[src/rtl/led_breath_multi.sv]
// led_breath_multi: multi-channel LED breathing engine (all-channel or chase mode) with PWM drive.
// Build option: define LED_BREATH_GAMMA_EN to square the brightness before the PWM compare.
module led_breath_multi #(
  parameter int N_LED       = 8,
  parameter int PWM_BITS    = 4,
  parameter int STEP_CYCLES = 4,
  parameter int HOLD_STEPS  = 2
) (
  input  logic                clk,
  input  logic                rst,
  input  logic [1:0]          mode,
  input  logic [N_LED-1:0]    led_mask,
  input  logic                pause,
  output logic [N_LED-1:0]    led_out,
  output logic [PWM_BITS-1:0] brightness,
  output logic                cycle_done
);
  localparam int CW = $clog2(N_LED);
  localparam int PW = (STEP_CYCLES > 1) ? $clog2(STEP_CYCLES) : 1;
  localparam int HW = (HOLD_STEPS > 1) ? $clog2(HOLD_STEPS) : 1;
  localparam logic [PWM_BITS-1:0] MAX_B      = {PWM_BITS{1'b1}};
  localparam logic [PWM_BITS-1:0] ONE_B      = PWM_BITS'(1);
  localparam logic [PW-1:0]       PRESC_LAST = PW'(STEP_CYCLES - 1);
  localparam logic [PW-1:0]       ONE_P      = PW'(1);
  localparam logic [HW-1:0]       HOLD_LAST  = HW'((HOLD_STEPS > 0) ? HOLD_STEPS - 1 : 0);
  localparam logic [HW-1:0]       ONE_H      = HW'(1);
  localparam logic [N_LED-1:0]    ONE_L      = N_LED'(1);

  typedef enum logic [2:0] {
    IDLE    = 3'd0,
    RISE    = 3'd1,
    HOLD_HI = 3'd2,
    FALL    = 3'd3,
    HOLD_LO = 3'd4
  } state_t;

  state_t              state_q, state_d;
  logic [PWM_BITS-1:0] bright_q, bright_d;
  logic [PWM_BITS-1:0] pwm_q, pwm_d;
  logic [PW-1:0]       presc_q, presc_d;
  logic [HW-1:0]       hold_q, hold_d;
  logic [CW-1:0]       chase_q, chase_d;
  logic [N_LED-1:0]    led_q, led_d;
  logic                done_q, done_d;
  logic [PWM_BITS-1:0] level_s;
  logic                active_s, tick_s, pwm_on_s;

  // Next set mask bit strictly above cur (wrapping); cur itself is the last candidate.
  function automatic logic [CW-1:0] next_chase(input logic [CW-1:0] cur, input logic [N_LED-1:0] m);
    logic [CW-1:0] res;
    logic          found;
    int            idx;
    res   = cur;
    found = 1'b0;
    for (int i = 1; i <= N_LED; i++) begin
      idx = (int'(cur) + i) % N_LED;
      if (!found && m[idx[CW-1:0]]) begin
        res   = idx[CW-1:0];
        found = 1'b1;
      end else begin
        res = res;
      end
    end
    return res;
  endfunction

`ifdef LED_BREATH_GAMMA_EN
  logic [2*PWM_BITS-1:0] bright_sq_s;
  assign bright_sq_s = bright_q * bright_q;
  assign level_s     = bright_sq_s[2*PWM_BITS-1:PWM_BITS];
`else
  assign level_s = bright_q;
`endif

  assign active_s = (mode == 2'd1) || (mode == 2'd2);
  assign tick_s   = (presc_q == PRESC_LAST);
  assign pwm_on_s = (level_s > pwm_q);

  // Next-state logic: breath FSM, prescaler, chase pointer and LED drive.
  always_comb begin
    state_d  = state_q;
    bright_d = bright_q;
    presc_d  = presc_q;
    hold_d   = hold_q;
    chase_d  = chase_q;
    done_d   = 1'b0;
    pwm_d    = pwm_q + ONE_B;
    led_d    = '0;

    if (!active_s) begin
      state_d  = IDLE;
      bright_d = '0;
      presc_d  = '0;
      hold_d   = '0;
    end else if (pause) begin
      state_d = state_q;
    end else if (state_q == IDLE) begin
      state_d  = RISE;
      bright_d = '0;
      presc_d  = '0;
      hold_d   = '0;
    end else begin
      presc_d = tick_s ? '0 : presc_q + ONE_P;
      if (tick_s) begin
        case (state_q)
          RISE: begin
            bright_d = bright_q + ONE_B;
            if (bright_q == MAX_B - ONE_B) begin
              state_d = (HOLD_STEPS == 0) ? FALL : HOLD_HI;
            end else begin
              state_d = RISE;
            end
          end
          HOLD_HI: begin
            if (hold_q == HOLD_LAST) begin
              state_d = FALL;
              hold_d  = '0;
            end else begin
              hold_d = hold_q + ONE_H;
            end
          end
          FALL: begin
            bright_d = bright_q - ONE_B;
            if (bright_q == ONE_B) begin
              // Zero hold skips the trough and closes the cycle right here.
              state_d = (HOLD_STEPS == 0) ? RISE : HOLD_LO;
              done_d  = (HOLD_STEPS == 0);
            end else begin
              state_d = FALL;
            end
          end
          HOLD_LO: begin
            if (hold_q == HOLD_LAST) begin
              state_d = RISE;
              hold_d  = '0;
              done_d  = 1'b1;
            end else begin
              hold_d = hold_q + ONE_H;
            end
          end
          default: state_d = IDLE;
        endcase
      end else begin
        state_d = state_q;
      end
    end

    if (done_d && (mode == 2'd2)) begin
      chase_d = next_chase(chase_q, led_mask);
    end else begin
      chase_d = chase_q;
    end

    case (mode)
      2'd0:    led_d = '0;
      2'd1:    led_d = pwm_on_s ? led_mask : '0;
      2'd2:    led_d = pwm_on_s ? (led_mask & (ONE_L << chase_q)) : '0;
      2'd3:    led_d = led_mask;
      default: led_d = '0;
    endcase
  end

  // State registers with synchronous reset.
  always_ff @(posedge clk) begin
    if (rst) begin
      state_q  <= IDLE;
      bright_q <= '0;
      pwm_q    <= '0;
      presc_q  <= '0;
      hold_q   <= '0;
      chase_q  <= '0;
      led_q    <= '0;
      done_q   <= 1'b0;
    end else begin
      state_q  <= state_d;
      bright_q <= bright_d;
      pwm_q    <= pwm_d;
      presc_q  <= presc_d;
      hold_q   <= hold_d;
      chase_q  <= chase_d;
      led_q    <= led_d;
      done_q   <= done_d;
    end
  end

  assign led_out    = led_q;
  assign brightness = bright_q;
  assign cycle_done = done_q;
endmodule
[config.mk]
export PLATFORM = asap7
export DESIGN_NAME = led_breath_multi
export DESIGN_NICKNAME = d
export VERILOG_FILES = /design/src/rtl/led_breath_multi.sv
export SDC_FILE = /design/constraint.sdc
export NUM_CORES = 1
export LEC_CHECK = 0
export BUFFER_PORTS_ARGS = -buffer_cell BUFx2_ASAP7_75t_R
export CAP_MARGIN = 20
export CELL_PAD_IN_SITES_DETAIL_PLACEMENT = 1
export CELL_PAD_IN_SITES_GLOBAL_PLACEMENT = 2
export CORE_MARGIN = 1
export CORE_UTILIZATION = 30
export CORNER = BC
export CTS_BUF_LIST = BUFx4_ASAP7_75t_R BUFx8_ASAP7_75t_R BUFx16f_ASAP7_75t_R
export DETAILED_ROUTE_END_ITERATION = 12
export GPL_ROUTABILITY_DRIVEN = 0
export PLACE_DENSITY = 0.72
export SETUP_SLACK_MARGIN = 5.0
export SLEW_MARGIN = 40
export SYNTH_ARGS = -nofsm -noshare
export SYNTH_HDL_FRONTEND = slang
export SYNTH_SLANG_ARGS = --single-unit
[constraint.sdc]
# times in ps, capacitances in fF
create_clock -name clk -period 270 [get_ports clk]
set_clock_uncertainty 15 [all_clocks]
set_input_delay 27 -clock clk [delete_from_list [all_inputs] [get_ports clk]]
set_output_delay 27 -clock clk [all_outputs]
set_load 0.5 [all_outputs]
[asap7_excerpts/config.mk]
# Excerpt of asap7/config.mk
# The design's config.mk overrides what is set with ?=.
export DONT_USE_CELLS          = *x1p*_ASAP7* *xp*_ASAP7*
export DONT_USE_CELLS          += SDF* ICG*
export IO_PLACER_H             ?= M4
export IO_PLACER_V             ?= M5
export MIN_ROUTING_LAYER       ?= M2
export MIN_CLK_ROUTING_LAYER   ?= M4
export MAX_ROUTING_LAYER       ?= M7
[asap7_excerpts/tech.lef]
# Excerpt of asap7/lef/asap7_tech_1x_201209.lef
LAYER M2
  TYPE ROUTING ;
  DIRECTION HORIZONTAL ;
  WIDTH 0.018 ;
  PITCH 0.045 0.036 ;
END M2
LAYER M3
  TYPE ROUTING ;
  DIRECTION VERTICAL ;
  PITCH 0.036 ;
  WIDTH 0.018 ;
END M3
LAYER M4
  TYPE ROUTING ;
  DIRECTION HORIZONTAL ;
  PITCH 0.048 ;
  WIDTH 0.024 ;
END M4
LAYER M5
  TYPE ROUTING ;
  DIRECTION VERTICAL ;
  PITCH 0.048 ;
  WIDTH 0.024 ;
END M5
LAYER M6
  TYPE ROUTING ;
  DIRECTION HORIZONTAL ;
  PITCH 0.064 ;
  WIDTH 0.032 ;
END M6
LAYER M7
  TYPE ROUTING ;
  DIRECTION VERTICAL ;
  PITCH 0.064 ;
  WIDTH 0.032 ;
  TYPE ROUTING ;
  DIRECTION VERTICAL ;
END M7
# Excerpt of asap7/lef/asap7sc7p5t_28_R_1x_220121a.lef
SITE asap7sc7p5t
  CLASS CORE ;
  SIZE 0.054 BY 0.270 ;
END asap7sc7p5t
[asap7_excerpts/setRC.tcl]
# Excerpt of asap7/setRC.tcl
# Resistance in kohm and capacitance in fF, per um of wire. Final timing uses extracted values instead.
set_layer_rc -layer M2 -resistance 4.62311E-02 -capacitance 1.84542E-01
set_layer_rc -layer M3 -resistance 3.63251E-02 -capacitance 1.53955E-01
set_layer_rc -layer M4 -resistance 2.03083E-02 -capacitance 1.89434E-01
set_layer_rc -layer M5 -resistance 1.93005E-02 -capacitance 1.71593E-01
set_layer_rc -layer M6 -resistance 1.18619E-02 -capacitance 1.76146E-01
set_layer_rc -layer M7 -resistance 1.25311E-02 -capacitance 1.47030E-01
set_wire_rc -signal -resistance 3.23151E-02 -capacitance 1.73323E-01
set_wire_rc -clock -resistance 5.13971E-02 -capacitance 1.44549E-01
[asap7_excerpts/cells.lib]
/* Parts of the Liberty data used for synthesis and timing (excerpt, values as in the source).
   Cells: for some kinds of gate, the type with the most instances after synthesis of run 1. Some
   cells of the worst setup path after layout of run 1 are included. Some of that path's arcs have
   their delay table, in full. The other tables are samples, cut to their first index points. Units
   and nominal conditions, the same in each file, are given once. Everything else is left out. */
/* asap7/lib/NLDM/asap7sc7p5t_AO_RVT_FF_nldm_211120.lib.gz */
library (asap7sc7p5t_AO_RVT_FF_nldm_211120) {
  delay_model : table_lookup;
  capacitive_load_unit (1,ff);
  leakage_power_unit : "1pW";
  time_unit : "1ps";
  voltage_unit : "1V";
  input_threshold_pct_fall : 50;
  input_threshold_pct_rise : 50;
  nom_temperature : 0;
  nom_voltage : 0.77;
  output_threshold_pct_fall : 50;
  output_threshold_pct_rise : 50;
  slew_lower_threshold_pct_fall : 10;
  slew_lower_threshold_pct_rise : 10;
  slew_upper_threshold_pct_fall : 90;
  slew_upper_threshold_pct_rise : 90;
  operating_conditions (PVT_0P77V_0C) {
    process : 1;
    temperature : 0;
    voltage : 0.77;
  }
  lu_table_template (delay_template_7x7_x1) {
    variable_1 : input_net_transition;
    variable_2 : total_output_net_capacitance;
  }
  cell (AO31x2_ASAP7_75t_R) {
    area : 0.23328;
    pin (Y) {
      direction : output;
      function : "(A1 * A2 * A3) + (B)";
      max_capacitance : 92.16;
      timing () {
        related_pin : "A1";
        timing_sense : positive_unate;
        timing_type : combinational;
        cell_fall (delay_template_7x7_x1) {
          index_1 ("5, 10, 20, 40, 80, 160, 320");
          index_2 ("1.44, 2.88, 5.76, 11.52, 23.04, 46.08, 92.16");
          values ( \
            "13.1219, 15.3177, 19.0774, 25.9905, 39.4382, 66.1905, 119.638", \
            "14.2453, 16.4174, 20.1762, 27.0879, 40.5299, 67.2787, 120.725", \
            "16.1041, 18.3111, 22.131, 29.0511, 42.5077, 69.2531, 122.701", \
            "18.8066, 21.1209, 25.0347, 32.0622, 45.6251, 72.3985, 125.818", \
            "22.698, 25.1422, 29.1834, 36.3708, 49.9207, 76.7904, 130.236", \
            "28.1766, 30.8727, 35.1494, 42.4562, 56.0509, 82.9495, 136.616", \
            "35.6622, 38.7697, 43.567, 51.3247, 65.2542, 92.2378, 145.667" \
          );
        }
      }
    }
    pin (A1) {
      direction : input;
      capacitance : 1.23661;
    }
    pin (A2) {
      direction : input;
      capacitance : 1.15767;
    }
    pin (A3) {
      direction : input;
      capacitance : 1.1476;
    }
    pin (B) {
      direction : input;
      capacitance : 0.995971;
    }
  }
}
/* asap7/lib/NLDM/asap7sc7p5t_INVBUF_RVT_FF_nldm_220122.lib.gz */
library (asap7sc7p5t_INVBUF_RVT_FF_nldm_211120) {
  lu_table_template (delay_template_7x7_x1) {
    variable_1 : input_net_transition;
    variable_2 : total_output_net_capacitance;
  }
  cell (BUFx4_ASAP7_75t_R) {
    area : 0.10206;
    pin (Y) {
      direction : output;
      function : "A";
      max_capacitance : 184.32;
      timing () {
        related_pin : "A";
        timing_sense : positive_unate;
        timing_type : combinational;
        cell_fall (delay_template_7x7_x1) {
          index_1 ("5, 10, 20, 40, 80, 160, 320");
          index_2 ("2.88, 5.76, 11.52, 23.04, 46.08, 92.16, 184.32");
          values ( \
            "18.9473, 21.5124, 25.7711, 33.1743, 46.9534, 73.9535, 127.789", \
            "20.4529, 23.065, 27.3391, 34.754, 48.5328, 75.5265, 129.343", \
            "23.9217, 26.5185, 30.7907, 38.1769, 51.9492, 78.9506, 132.736", \
            "30.1347, 32.7855, 37.0947, 44.4477, 58.1987, 85.1778, 138.958", \
            "38.9961, 41.8456, 46.309, 53.9355, 67.826, 94.7909, 148.461", \
            "51.3636, 54.4924, 59.4302, 67.4496, 81.4959, 108.576, 162.229", \
            "68.7158, 72.2414, 77.7109, 86.2596, 100.606, 127.462, 180.908" \
          );
        }
      }
    }
    pin (A) {
      direction : input;
      capacitance : 0.581966;
    }
  }
  cell (INVx1_ASAP7_75t_R) {
    area : 0.04374;
    leakage_power () {
      value : 32.6162;
    }
    pin (Y) {
      direction : output;
      function : "!A";
      max_capacitance : 46.08;
    }
    pin (A) {
      direction : input;
      capacitance : 0.683716;
    }
  }
}
/* asap7/lib/NLDM/asap7sc7p5t_SIMPLE_RVT_FF_nldm_211120.lib.gz */
library (asap7sc7p5t_SIMPLE_RVT_FF_nldm_250407) {
  lu_table_template (delay_template_7x7) {
    variable_1 : input_net_transition;
    variable_2 : total_output_net_capacitance;
  }
  cell (AND2x2_ASAP7_75t_R) {
    area : 0.08748;
    cell_leakage_power : 91.3895;
    leakage_power () {
      value : 91.3895;
    }
    pin (Y) {
      direction : output;
      function : "(A * B)";
      max_capacitance : 92.16;
    }
    pin (A) {
      direction : input;
      capacitance : 0.565527;
    }
    pin (B) {
      direction : input;
      capacitance : 0.577011;
    }
  }
  cell (NAND2x1_ASAP7_75t_R) {
    area : 0.08748;
    pin (Y) {
      direction : output;
      function : "(!A) + (!B)";
      max_capacitance : 46.08;
      timing () {
        related_pin : "B";
        timing_sense : negative_unate;
        timing_type : combinational;
        cell_rise (delay_template_7x7) {
          index_1 ("5, 10, 20, 40, 80, 160, 320");
          index_2 ("0.72, 1.44, 2.88, 5.76, 11.52, 23.04, 46.08");
          values ( \
            "6.22961, 8.31209, 12.2772, 19.9626, 35.14, 65.3641, 125.764", \
            "7.80387, 9.91639, 13.8902, 21.6295, 36.8554, 67.1283, 127.512", \
            "10.0462, 12.84, 17.2648, 25.0184, 40.2995, 70.6058, 131.058", \
            "13.3297, 16.99, 22.7989, 31.8865, 47.2529, 77.6117, 138.115", \
            "18.2496, 23.0692, 30.6842, 42.7136, 61.0688, 91.7357, 152.261", \
            "25.8527, 32.0535, 42.1948, 58.0262, 82.2779, 119.461, 180.477", \
            "38.1517, 46.3585, 59.5284, 80.5217, 112.785, 161.697, 236.168" \
          );
        }
      }
    }
    pin (A) {
      direction : input;
      capacitance : 1.07898;
    }
    pin (B) {
      direction : input;
      capacitance : 1.08055;
    }
  }
}
/* asap7/lib/NLDM/asap7sc7p5t_SEQ_RVT_FF_nldm_220123.lib */
library (asap7sc7p5t_SEQ_RVT_FF_nldm_220123) {
  power_lut_template (passive_power_template_7x1) {
    variable_1 : input_transition_time;
  }
  cell (DFFHQNx1_ASAP7_75t_R) {
    area : 0.2916;
    leakage_power () {
      value : 150.698;
    }
    pin (QN) {
      direction : output;
      function : "IQN";
      max_capacitance : 46.08;
    }
    pin (CLK) {
      direction : input;
      capacitance : 0.52201;
      internal_power () {
        when : "(!D * !QN)";
        fall_power (passive_power_template_7x1) {
          index_1 ("5, 10");
          values ( \
            "0.729938, 0.724046" \
          );
        }
      }
    }
    pin (D) {
      direction : input;
      capacitance : 0.62135;
    }
    ff (IQN,IQNN) {
      clocked_on : "CLK";
      next_state : "!D";
    }
  }
}
# [Use of the excerpt's cells after synthesis of run 1]
[synth_cells_by_type] lib_cell="INVx1" count=30 total_area_um2=1.312
[synth_cells_by_type] lib_cell="DFFHQNx1" count=26 total_area_um2=7.582
[synth_cells_by_type] lib_cell="AND2x2" count=22 total_area_um2=1.925
[synth_cells_by_type] lib_cell="NAND2x1" count=19 total_area_um2=1.662
[synth_cells_by_type] lib_cell="AO31x2" count=1 total_area_um2=0.233
[synth_cells_by_type] lib_cell="types not in the excerpt (35)" count=172 total_area_um2=18.458
[synth_cells_by_type] lib_cell="all cells" count=270 total_area_um2=31.172

# [Cell delays on the worst setup path of the routed design of run 1]
# Loads are pin plus wire capacitance. Wire resistance can move a delay away from a plain table lookup.
[layout_launch] kind="flip-flop to flip-flop" launch_clk_at_ps=41.0
[layout_arcs] lib_cell="DFFHQNx1" pins="CLK -> QN" edges="rise -> fall" input_wire_delay_ps=0.0 in_slew_ps=21.1 fanout=2 load_fF=2.25 cell_delay_ps=43.4 t_out_ps=84.4
[layout_arcs] lib_cell="BUFx3" pins="A -> Y" edges="fall -> fall" input_wire_delay_ps=0.1 in_slew_ps=22.0 fanout=1 load_fF=1.24 cell_delay_ps=17.1 t_out_ps=101.6
[layout_arcs] lib_cell="BUFx4" pins="A -> Y" edges="fall -> fall" input_wire_delay_ps=0.3 in_slew_ps=6.1 fanout=13 load_fF=11.67 cell_delay_ps=24.8 t_out_ps=126.7
[layout_arcs] lib_cell="OA211x2" pins="A1 -> Y" edges="fall -> fall" input_wire_delay_ps=2.2 in_slew_ps=22.8 fanout=3 load_fF=2.72 cell_delay_ps=28.4 t_out_ps=157.3
[layout_arcs] lib_cell="OR3x1" pins="C -> Y" edges="fall -> fall" input_wire_delay_ps=0.3 in_slew_ps=14.7 fanout=3 load_fF=2.65 cell_delay_ps=27.5 t_out_ps=185.0
[layout_arcs] lib_cell="AND4x2" pins="B -> Y" edges="fall -> fall" input_wire_delay_ps=0.2 in_slew_ps=18.5 fanout=3 load_fF=4.44 cell_delay_ps=20.9 t_out_ps=206.1
[layout_arcs] lib_cell="AO31x2" pins="A1 -> Y" edges="fall -> fall" input_wire_delay_ps=0.5 in_slew_ps=14.9 fanout=2 load_fF=1.72 cell_delay_ps=15.5 t_out_ps=222.2
[layout_arcs] lib_cell="AO21x2" pins="B -> Y" edges="fall -> fall" input_wire_delay_ps=0.1 in_slew_ps=7.7 fanout=4 load_fF=4.17 cell_delay_ps=23.0 t_out_ps=245.2
[layout_arcs] lib_cell="OR4x1" pins="C -> Y" edges="fall -> fall" input_wire_delay_ps=0.2 in_slew_ps=15.4 fanout=1 load_fF=1.22 cell_delay_ps=28.8 t_out_ps=274.2
[layout_arcs] lib_cell="NAND2x1" pins="B -> Y" edges="fall -> rise" input_wire_delay_ps=0.2 in_slew_ps=12.6 fanout=1 load_fF=0.84 cell_delay_ps=8.7 t_out_ps=283.1
[layout_path_end] arrival_time_ps=283.2 required_ps=290.4 setup_slack_ps=7.3

==> flow_summary_export.csv, run 1 <==
group,metric,value,unit
setup_path,worst_ep_required_time,290,ps
floorplanning,dieArea,149,µm²
global_route,gr-total-overflow,0,
logic_synthesis,netlist_area,31.2,µm²
floorplanning,coreArea,101,µm²
sta,min_period,263,ps
logic_synthesis,ys_ff_latch,26,
clock_tree,htreeDepth,1,
drt,wl_per_cell,1.88,µm
global_route,grt_pass1_wl,1180,µm
floorplanning,floorplan.initialDensity,0.307,
sta,clock.fmax,3.81,GHz
min_path,min_from,"rst",
setup_path,reg2reg_to,"chase_q[0]",
drt,vias_per_cell,6.48,
setup_path,criticalPathCategory,"reg -> reg",
job,timing.max_cap.violations,0,
min_path,hold_path_class,"in -> reg",
setup_path,crit_fanout,13,
sta,slew_headroom,0.809,
power,fin_total_pwr,0.309,mW
drt,firstDrtPassIters,2,
logic_synthesis,syn_nets,283,
run_status,status,"finished clean",
sta,drv_slew,0,
setup_path,r2r_setup_slack,7,ps
power,power.leakage,27.2,nW
floorplanning,pin_count,26,
cells_and_area,diodes,0,
drt,drc,0,
logic_synthesis,ys_warn_count,1,
drt,drtAntennaViolNets,0,
setup_path,critPathCaptureType,"flip-flop",
sta,hold_ws,1.09,ps
placement,io_buffers,25,
global_route,grt_use_total,0.0607,
min_path,min_to,"chase_q[0]",
global_route,grt_use_m4,0.0142,
min_path,whs_path_depth,5,
cells_and_area,final_nets,338,
sta,worstMarginPinSlew,61.0,ps
global_route,globalRoutem3Util,0.130,
power,power_density,8110,mW/mm²
logic_synthesis,synth-seq-area-share,0.243,
clock_tree,clk_pin_slew,21,ps
clock_tree,cts_tree,"built",
clock_tree,cts_made_buffers,3,
power,ir_drop,0.00284,V
setup_path,start_kind,"flip-flop",
cells_and_area,area_growth,22.3,%
global_route,use_m2,0.136,
floorplanning,rows,37,
clock_tree,clock_sinks,26,
clock_tree,cts_root_buffer,"BUFx4",
drt,wl,750,µm
floorplanning,fp.dieW,12.2,µm
sta,post-route-period-util,0.973,
setup_path,crit_arrival,283,ps
floorplanning,die_h,12.2,µm
drt,drt_iter0_drc,51,
placement,dp_hpwl,588,µm
drt,num_vias,2578,
sta,rsz0062_at_grt,"true",
logic_synthesis,netlist_instances,270,
setup_path,reg2reg_from,"chase_q[0]",
logic_synthesis,synth_cell_types,40,
clock_tree,cts_buffer_depth,2,
sta,hold_viol,0,
sta,setup_violations,0,
clock_tree,clk_latency,42,ps
global_route,grt_most_used_layer,"M2",
global_route,grt_max_degree,27,
cells_and_area,drive_above_1_share,0.481,
setup_path,reg2regPathDepth,9,
logic_synthesis,syn_avg_cell_area,0.115,µm²
cells_and_area,fillers,655,
global_route,grt_pass1_vias,2440,
cells by family after synthesis:
logic type | after synthesis | synth area share
adder cells (fa/ha/maj) | 3 | 0.0126
AND/OR/NAND/NOR | 107 | 0.319
XOR/XNOR | 12 | 0.0617
flip-flops | 26 | 0.243
buffers and inverters | 45 | 0.0865
AO/OA/AOI/OAI | 77 | 0.277
cell usage after synthesis, drive strengths merged:
cell | count | area share
AND2 | 23 | 0.066
AND3 | 15 | 0.042
AND4 | 8 | 0.027
AND5 | 1 | 0.0037
AO21 | 22 | 0.062
AO221 | 1 | 0.0047
AO31 | 1 | 0.0075
AO32 | 3 | 0.011
AOI21 | 2 | 0.0075
AOI211 | 2 | 0.011
AOI22 | 3 | 0.014
BUF | 12 | 0.038
DFFHQN | 26 | 0.24
INV | 33 | 0.048
MAJ | 3 | 0.013
NAND2 | 20 | 0.058
NAND3 | 1 | 0.0051
NOR2 | 10 | 0.028
NOR3 | 1 | 0.0051
OA21 | 14 | 0.046
OA211 | 19 | 0.071
OA31 | 1 | 0.0070
OAI21 | 8 | 0.030
OAI22 | 1 | 0.0047
OR2 | 3 | 0.0084
OR3 | 19 | 0.054
OR4 | 3 | 0.0098
OR5 | 3 | 0.011
XNOR2 | 7 | 0.036
XOR2 | 5 | 0.026
sequential cells by signal (all words and copies together), names as in the netlist:
name	flops
hold_q	1
led_out	8
state_q	3
pwm_q	4
cycle_done	1
presc_q	2
chase_q	3
brightness	4
power breakdown:
part / internal (mW) / total, mW / switching (mW)
Combinational: 0.0346 / 0.0680 / 0.0334
Sequential: 0.148 / 0.151 / 0.00284
Clock: 0.0436 / 0.0901 / 0.0466
critical path: stages (launching register included):
cell      delay (ps)
DFFHQNx1          43
BUFx3             17
BUFx4             25
OA211x2           28
OR3x1             27
AND4x2            21
AO31x2            16
AO21x2            23
OR4x1             29
NAND2x1            9
final cells by class:
cell class	count	area [µm²]	share of cell area
repair buffers	62	5.02	0.132
clock buffers	4	0.481	0.0126
inverters	33	1.53	0.0402
multi-input cells	199	21.3	0.560
well taps	74	2.16	0.0566
flip-flops and latches	26	7.60	0.199
what timing repair did:
item | 4_1_cts | 5_1_grt
setup endpoints to repair | 2 | 3
gates cloned | 0 | 1
hold buffers | 16 | 0
pin swaps | 0 | 8
setup buffers | 0 | 5
gates resized for setup | 3 | 8
hold endpoints to repair | 10 | 0
worst max path at each step:
stage,slack (ps),depth (start not counted),start,end
after detailed placement,-2,10,chase_q[0],chase_q[2]
after global placement,-1,10,chase_q[0],chase_q[2]
after global routing,-0.8,9,chase_q[0],chase_q[0]
final,7,9,chase_q[0],chase_q[0]
after floorplan,14,10,chase_q[0],chase_q[0]
after CTS,6,9,chase_q[0],chase_q[0]
stage by stage:
step                TNS [ps]  utilization  setup WS [ps]  cells  cell area, µm²
global placement       -1.25        0.349          -1.25    372            35.4
detailed placement     -2.80        0.349          -2.31    372            35.4
finish                     0        0.376           7.25    398            38.1
floorplan                  0            -           14.3    270            31.2
global route          -0.796        0.376         -0.796    398            38.1
CTS                        0        0.367           6.33    392            37.2
layer usage:
layer,vias up,wire (µm)
M3,85,386
M6,0,0
M1,1057,-
M2,1420,305
M4,16,41
M5,0,16
M7,-,0
cell usage in the layout, fill, tap and decap left out, types with 14 or more instances in the layout:
cell type / instances
OA211x2: 19
OR3x1: 18
INVx1: 30
BUFx3: 18
OA21x2: 14
DFFHQNx1: 25
AO21x1: 21
NAND2x1: 14
AND2x2: 21
BUFx2: 41
AND3x1: 15
No activity file was read; power rests on OpenSTA's default activity.
==> inputs of run 2 (changes only) <==
--- a/config.mk
+++ b/config.mk
@@ -12,10 +12,10 @@
 export CORE_MARGIN = 1
 export CORE_UTILIZATION = 30
 export CORNER = BC
-export CTS_BUF_LIST = BUFx4_ASAP7_75t_R BUFx8_ASAP7_75t_R BUFx16f_ASAP7_75t_R
+export CTS_BUF_LIST = BUFx8_ASAP7_75t_R
 export DETAILED_ROUTE_END_ITERATION = 12
 export GPL_ROUTABILITY_DRIVEN = 0
-export PLACE_DENSITY = 0.72
+export PLACE_DENSITY = 0.74
 export SETUP_SLACK_MARGIN = 5.0
 export SLEW_MARGIN = 40
 export SYNTH_ARGS = -nofsm -noshare
==> constraint.sdc (replaced) <==
# times in ps, capacitances in fF
create_clock -name clk -period 230 [get_ports clk]
set_clock_uncertainty 15 [all_clocks]
set_input_delay 23 -clock clk [delete_from_list [all_inputs] [get_ports clk]]
set_output_delay 23 -clock clk [all_outputs]
set_load 0.5 [all_outputs]
==> run 2 against run 1 <==
Effect of this change:
- highest routed layer unchanged
- combinational power is 26% higher
- sequential power is 18% higher
- the run now ends with setup timing unresolved
- total power is 28% higher
- die area stayed put
- setup slack worse by 35 ps
==> flow_summary_export.csv, run 2 (same netlist as run 1, synthesis figures left out) <==
group,metric,value,unit
run_status,status,"finished, violations left",
run_status,violations,"setup timing",
sta,hold_viol,0,
cells_and_area,final_core_util,0.402,
sta,min_period,258,ps
sta,drv_slew,0,
global_route,grt_pass1_wl,1250,µm
drt,wl_per_cell,1.78,µm
floorplanning,fp.dieW,12.2,µm
clock_tree,cts_made_buffers,3,
sta,setup_violations,3,
placement,dp_hpwl,628,µm
setup_path,crit_arrival,270,ps
cells_and_area,diodes,0,
drt,drtAntennaViolNets,0,
floorplanning,floorplan.initialDensity,0.307,
sta,final.setup.worst_slack,-27.6,ps
drt,wl,764,µm
floorplanning,dieArea,149,µm²
floorplanning,pin_count,26,
global_route,grt_max_degree,15,
floorplanning,die_h,12.2,µm
global_route,grt_pass1_vias,2653,
drt,drt_iter0_drc,69,
cells_and_area,design_area,40.8,µm²
clock_tree,cts_root_buffer,"BUFx8",
cells_and_area,final_common_cell,"BUFx3",
clock_tree,clock_sinks,26,
global_route,gr-total-overflow,0,
cells_and_area,final_nets,369,
setup_path,r2r_setup_slack,-28,ps
setup_path,worst_ep_required_time,243,ps
clock_tree,htreeDepth,1,
drt,num_vias,2729,
drt,wl_m4,41,µm
drt,wl_m3,382,µm
power,ir_drop,0.00553,V
drt,vias_per_cell,6.36,
cells_and_area,area_growth,30.9,%
drt,drt-m2-wl,331,µm
clock_tree,cts_buffer_depth,2,
sta,rsz0062_at_grt,"true",
cells_and_area,fillers,676,
floorplanning,coreArea,101,µm²
clock_tree,clk_latency,35,ps
power,power.leakage,31.2,nW
cells_and_area,largest_reg_flops,8,
setup_path,critPathCaptureType,"flip-flop",
cells_and_area,mostFrequentLayoutCells,"53 x BUFx3, 36 x BUFx2, 29 x INVx1",
min_path,hold_path_class,"in -> reg",
setup_path,criticalPathCategory,"reg -> reg",
cells_and_area,drive_above_1_share,0.515,
setup_path,crit_fanout,9,
placement,dpl-instance-area,38.6,µm²
power,power_density,9710,mW/mm²
floorplanning,rows,37,
sta,slew_headroom,0.869,
sta,clock.fmax,3.88,GHz
clock_tree,clk_pin_slew,14,ps
placement,io_buffers,25,
setup_path,start_kind,"flip-flop",
sta,post-route-period-util,1.12,
job,timing.max_cap.violations,0,
power,fin_total_pwr,0.396,mW
sta,worstMarginPinSlew,42.0,ps
drt,drc,0,
clock_tree,cts_tree,"built",
global_route,grt_use_total,0.0640,
drt,firstDrtPassIters,4,
-- run 2: cell count changes in the layout (fill, tap and decap cells not counted), sizes merged --
cell / before / now
BUF: 66 / 97
-- run 2: layout make-up --
type | instances | area (µm²) | area share
inverters | 33 | 1.52 | 0.0372
repair buffers | 93 | 7.84 | 0.192
clock buffers | 4 | 0.700 | 0.0172
well taps | 74 | 2.16 | 0.0529
multi-input cells | 199 | 21.0 | 0.514
flip-flops and latches | 26 | 7.60 | 0.186
-- run 2: worst max-delay path: stages (launching register included) --
cell and delay (ps):
DFFHQNx2 55, BUFx2 28, OA211x2 27, OR3x1 26, AND4x2 21, AO31x2 19, AO21x2 22, OR4x1 26
NAND2x1 9
-- run 2: what timing repair did --
item / 4_1_cts / 5_1_grt
setup buffers: 4 / 0
gates cloned: 2 / 0
hold buffers: 10 / 0
pin swaps: 14 / 2
endpoints found under the setup margin: 3 / 3
hold endpoints to repair: 8 / 0
gates resized for setup: 6 / 0
-- run 2: where the power goes --
| part | switching [mW] | internal, mW | leakage, nW | total (mW) |
|---|---|---|---|---|
| Clock | 0.0538 | 0.0789 | 0.609 | 0.133 |
| Sequential | 0.00264 | 0.175 | 4.32 | 0.178 |
| Combinational | 0.0405 | 0.0449 | 26.3 | 0.0855 |
| Total | 0.0970 | 0.299 | 31.2 | 0.396 |
-- run 2: per-layer routing --
layer  GRT usage  vias up  part of all wire
M1             -     1119                 -
M3         0.137      106              0.50
M7             0        -                 0
M5       0.00608        0             0.012
M4        0.0142       11             0.054
M6             0        0                 0
M2         0.150     1493              0.43
-- run 2: final timing paths --
check	start	endpoint	cells after the start
setup / recovery	chase_q[0]	chase_q[0]	8
hold / removal	led_mask[7]	led_out[7]	3
setup reg to reg	chase_q[0]	chase_q[0]	8
hold reg to reg	pwm_q[2]	pwm_q[2]	2
-- run 2: through the flow --
stage | hold slack (ps) | setup slack (ps) | setup TNS, ps | std cells
after floorplan | 7.46 | -25.3 | -64.0 | 270
after global placement | 24.9 | -38.3 | -111 | 409
after detailed placement | 25.6 | -37.1 | -109 | 409
after CTS | 0.847 | -25.2 | -75.5 | 429
after global routing | 0.510 | -32.2 | -94.4 | 429
final | 1.25 | -27.6 | -80.0 | 429
==> inputs of run 3 (changes only) <==
--- a/config.mk
+++ b/config.mk
@@ -15,6 +15,7 @@
 export CTS_BUF_LIST = BUFx8_ASAP7_75t_R
 export DETAILED_ROUTE_END_ITERATION = 12
 export GPL_ROUTABILITY_DRIVEN = 0
+export HOLD_SLACK_MARGIN = 15.0
 export PLACE_DENSITY = 0.74
 export SETUP_SLACK_MARGIN = 5.0
 export SLEW_MARGIN = 40
==> run 3 against run 2 <==
Effect of this change:
- register-to-register slack is essentially flat
- cell area grew 3.5%
- combinational power grew 6.2%
- critical endpoint unchanged
- the flow still finishes with violations (setup timing)
- die area is the same
- largest cell class unchanged
==> flow_summary_export.csv, run 3 (same netlist as run 1, synthesis figures left out) <==
group,metric,value,unit
sta,setup_violations,3,
floorplanning,dieArea,149,µm²
floorplanning,pin_count,26,
cells_and_area,largest_reg_flops,8,
cells_and_area,mostFrequentLayoutCells,"56 x BUFx3, 50 x BUFx2, 29 x INVx1",
sta,worstMarginPinSlew,42.0,ps
drt,vias_per_cell,6.20,
placement,io_buffers,25,
setup_path,crit_fanout,6,
drt,wl_per_cell,1.76,µm
setup_path,r2r_setup_slack,-27,ps
setup_path,worst_ep_required_time,243,ps
drt,drc,0,
clock_tree,cts_tree,"built",
sta,post-route-period-util,1.12,
sta,final.setup.worst_slack,-27.4,ps
global_route,grt_pass1_wl,1280,µm
drt,firstDrtPassIters,4,
power,power.leakage,32.4,nW
floorplanning,coreArea,101,µm²
floorplanning,floorplan.initialDensity,0.307,
clock_tree,cts_root_buffer,"BUFx8",
drt,wl_m3,401,µm
setup_path,start_kind,"flip-flop",
drt,drt-m2-wl,337,µm
run_status,status,"finished, violations left",
floorplanning,rows,37,
min_path,min_from,"mode[0]",
cells_and_area,fin_cells,447,
global_route,gr-total-overflow,0,
drt,num_vias,2773,
setup_path,criticalPathCategory,"reg -> reg",
setup_path,reg2reg_from,"chase_q[0]",
floorplanning,fp.dieW,12.2,µm
drt,drt_iter0_drc,77,
min_path,whs_path_depth,3,
drt,drtAntennaViolNets,0,
sta,hold_viol,0,
sta,rsz0062_at_grt,"true",
min_path,min_to,"led_out[0]",
min_path,hold_path_class,"in -> reg",
clock_tree,cts_made_buffers,3,
job,timing.max_cap.violations,0,
placement,dp_slack,-37.1,ps
setup_path,reg2regPathDepth,9,
power,ir_drop,0.00559,V
cells_and_area,final_nets,387,
global_route,grt_use_total,0.0651,
cells_and_area,area_growth,35.5,%
sta,slew_headroom,0.869,
clock_tree,htreeDepth,1,
sta,drv_slew,0,
cells_and_area,drive_above_1_share,0.542,
drt,wl,786,µm
clock_tree,cts_buffer_depth,2,
drt,top_layer,"M5",
cells_and_area,fillers,691,
clock_tree,clock_sinks,26,
sta,hold_ws,14.5,ps
power,power_density,9510,mW/mm²
drt,wl_m4,39,µm
clock_tree,clk_pin_slew,14,ps
global_route,grt_pass1_vias,2710,
placement,dp_hpwl,628,µm
cells_and_area,diodes,0,
floorplanning,die_h,12.2,µm
sta,clock.fmax,3.88,GHz
clock_tree,clk_latency,35,ps
sta,min_period,257,ps
placement,dp_cells,409,
global_route,grt_max_degree,15,
setup_path,reg2reg_to,"chase_q[0]",
setup_path,critPathCaptureType,"flip-flop",
run_status,violations,"setup timing",
cells_and_area,final_common_cell,"BUFx3",
setup_path,crit_arrival,270,ps
[run 3: cell type report]
type | count | area (µm²) | share of cell area
well taps | 74 | 2.16 | 0.0511
multi-input cells | 199 | 21.0 | 0.497
repair buffers | 111 | 9.27 | 0.220
flip-flops and latches | 26 | 7.60 | 0.180
inverters | 33 | 1.52 | 0.0359
clock buffers | 4 | 0.700 | 0.0166
[run 3: worst max path at each step]
stage,endpoint,start,slack (ps)
4_1_cts,chase_q[2],chase_q[0],-25
3_5_place_dp,chase_q[0],chase_q[0],-37
6_report,chase_q[0],chase_q[0],-27
3_3_place_gp,chase_q[0],chase_q[0],-38
5_1_grt,chase_q[0],chase_q[0],-32
2_1_floorplan,chase_q[0],chase_q[0],-25
[run 3: repair_timing]
item,in CTS,in global routing
gates cloned,2,0
gates resized for setup,6,1
hold endpoints to repair,14,1
setup buffers,4,4
pin swaps,14,7
setup endpoints to repair,3,5
hold buffers,24,1
[run 3: routing by layer]
| metal | global-route usage | up-vias |
|---|---|---|
| M6 | 0 | 0 |
| M7 | 0 | - |
| M1 | - | 1155 |
| M3 | 0.141 | 98 |
| M4 | 0.0134 | 11 |
| M2 | 0.152 | 1509 |
| M5 | 0.00608 | 0 |
[run 3: critical path: stages (launching register included)]
cell and delay, ps:
DFFHQNx2 54, BUFx6f 18, NAND2x1 8, OA211x2 27, OR3x1 28, AND4x2 23, AO31x2 19, AO21x2 22
OR4x1 25, NAND2x1 9
[run 3: per-stage QoR]
step	setup TNS [ps]	utilization	power [mW]	cell area, µm²
final	-80.2	0.416	0.402	42.2
after floorplan	-64.0	-	0.241	31.2
after global placement	-111	0.381	0.265	38.6
after global routing	-93.9	0.416	0.414	42.2
after detailed placement	-109	0.381	0.265	38.6
after CTS	-75.5	0.412	0.403	41.8
[run 3: where the power goes]
group | switching, mW | total, mW | internal (mW)
clock network | 0.0540 | 0.133 | 0.0789
registers | 0.00265 | 0.178 | 0.175
logic | 0.0418 | 0.0908 | 0.0490
total | 0.0985 | 0.402 | 0.303
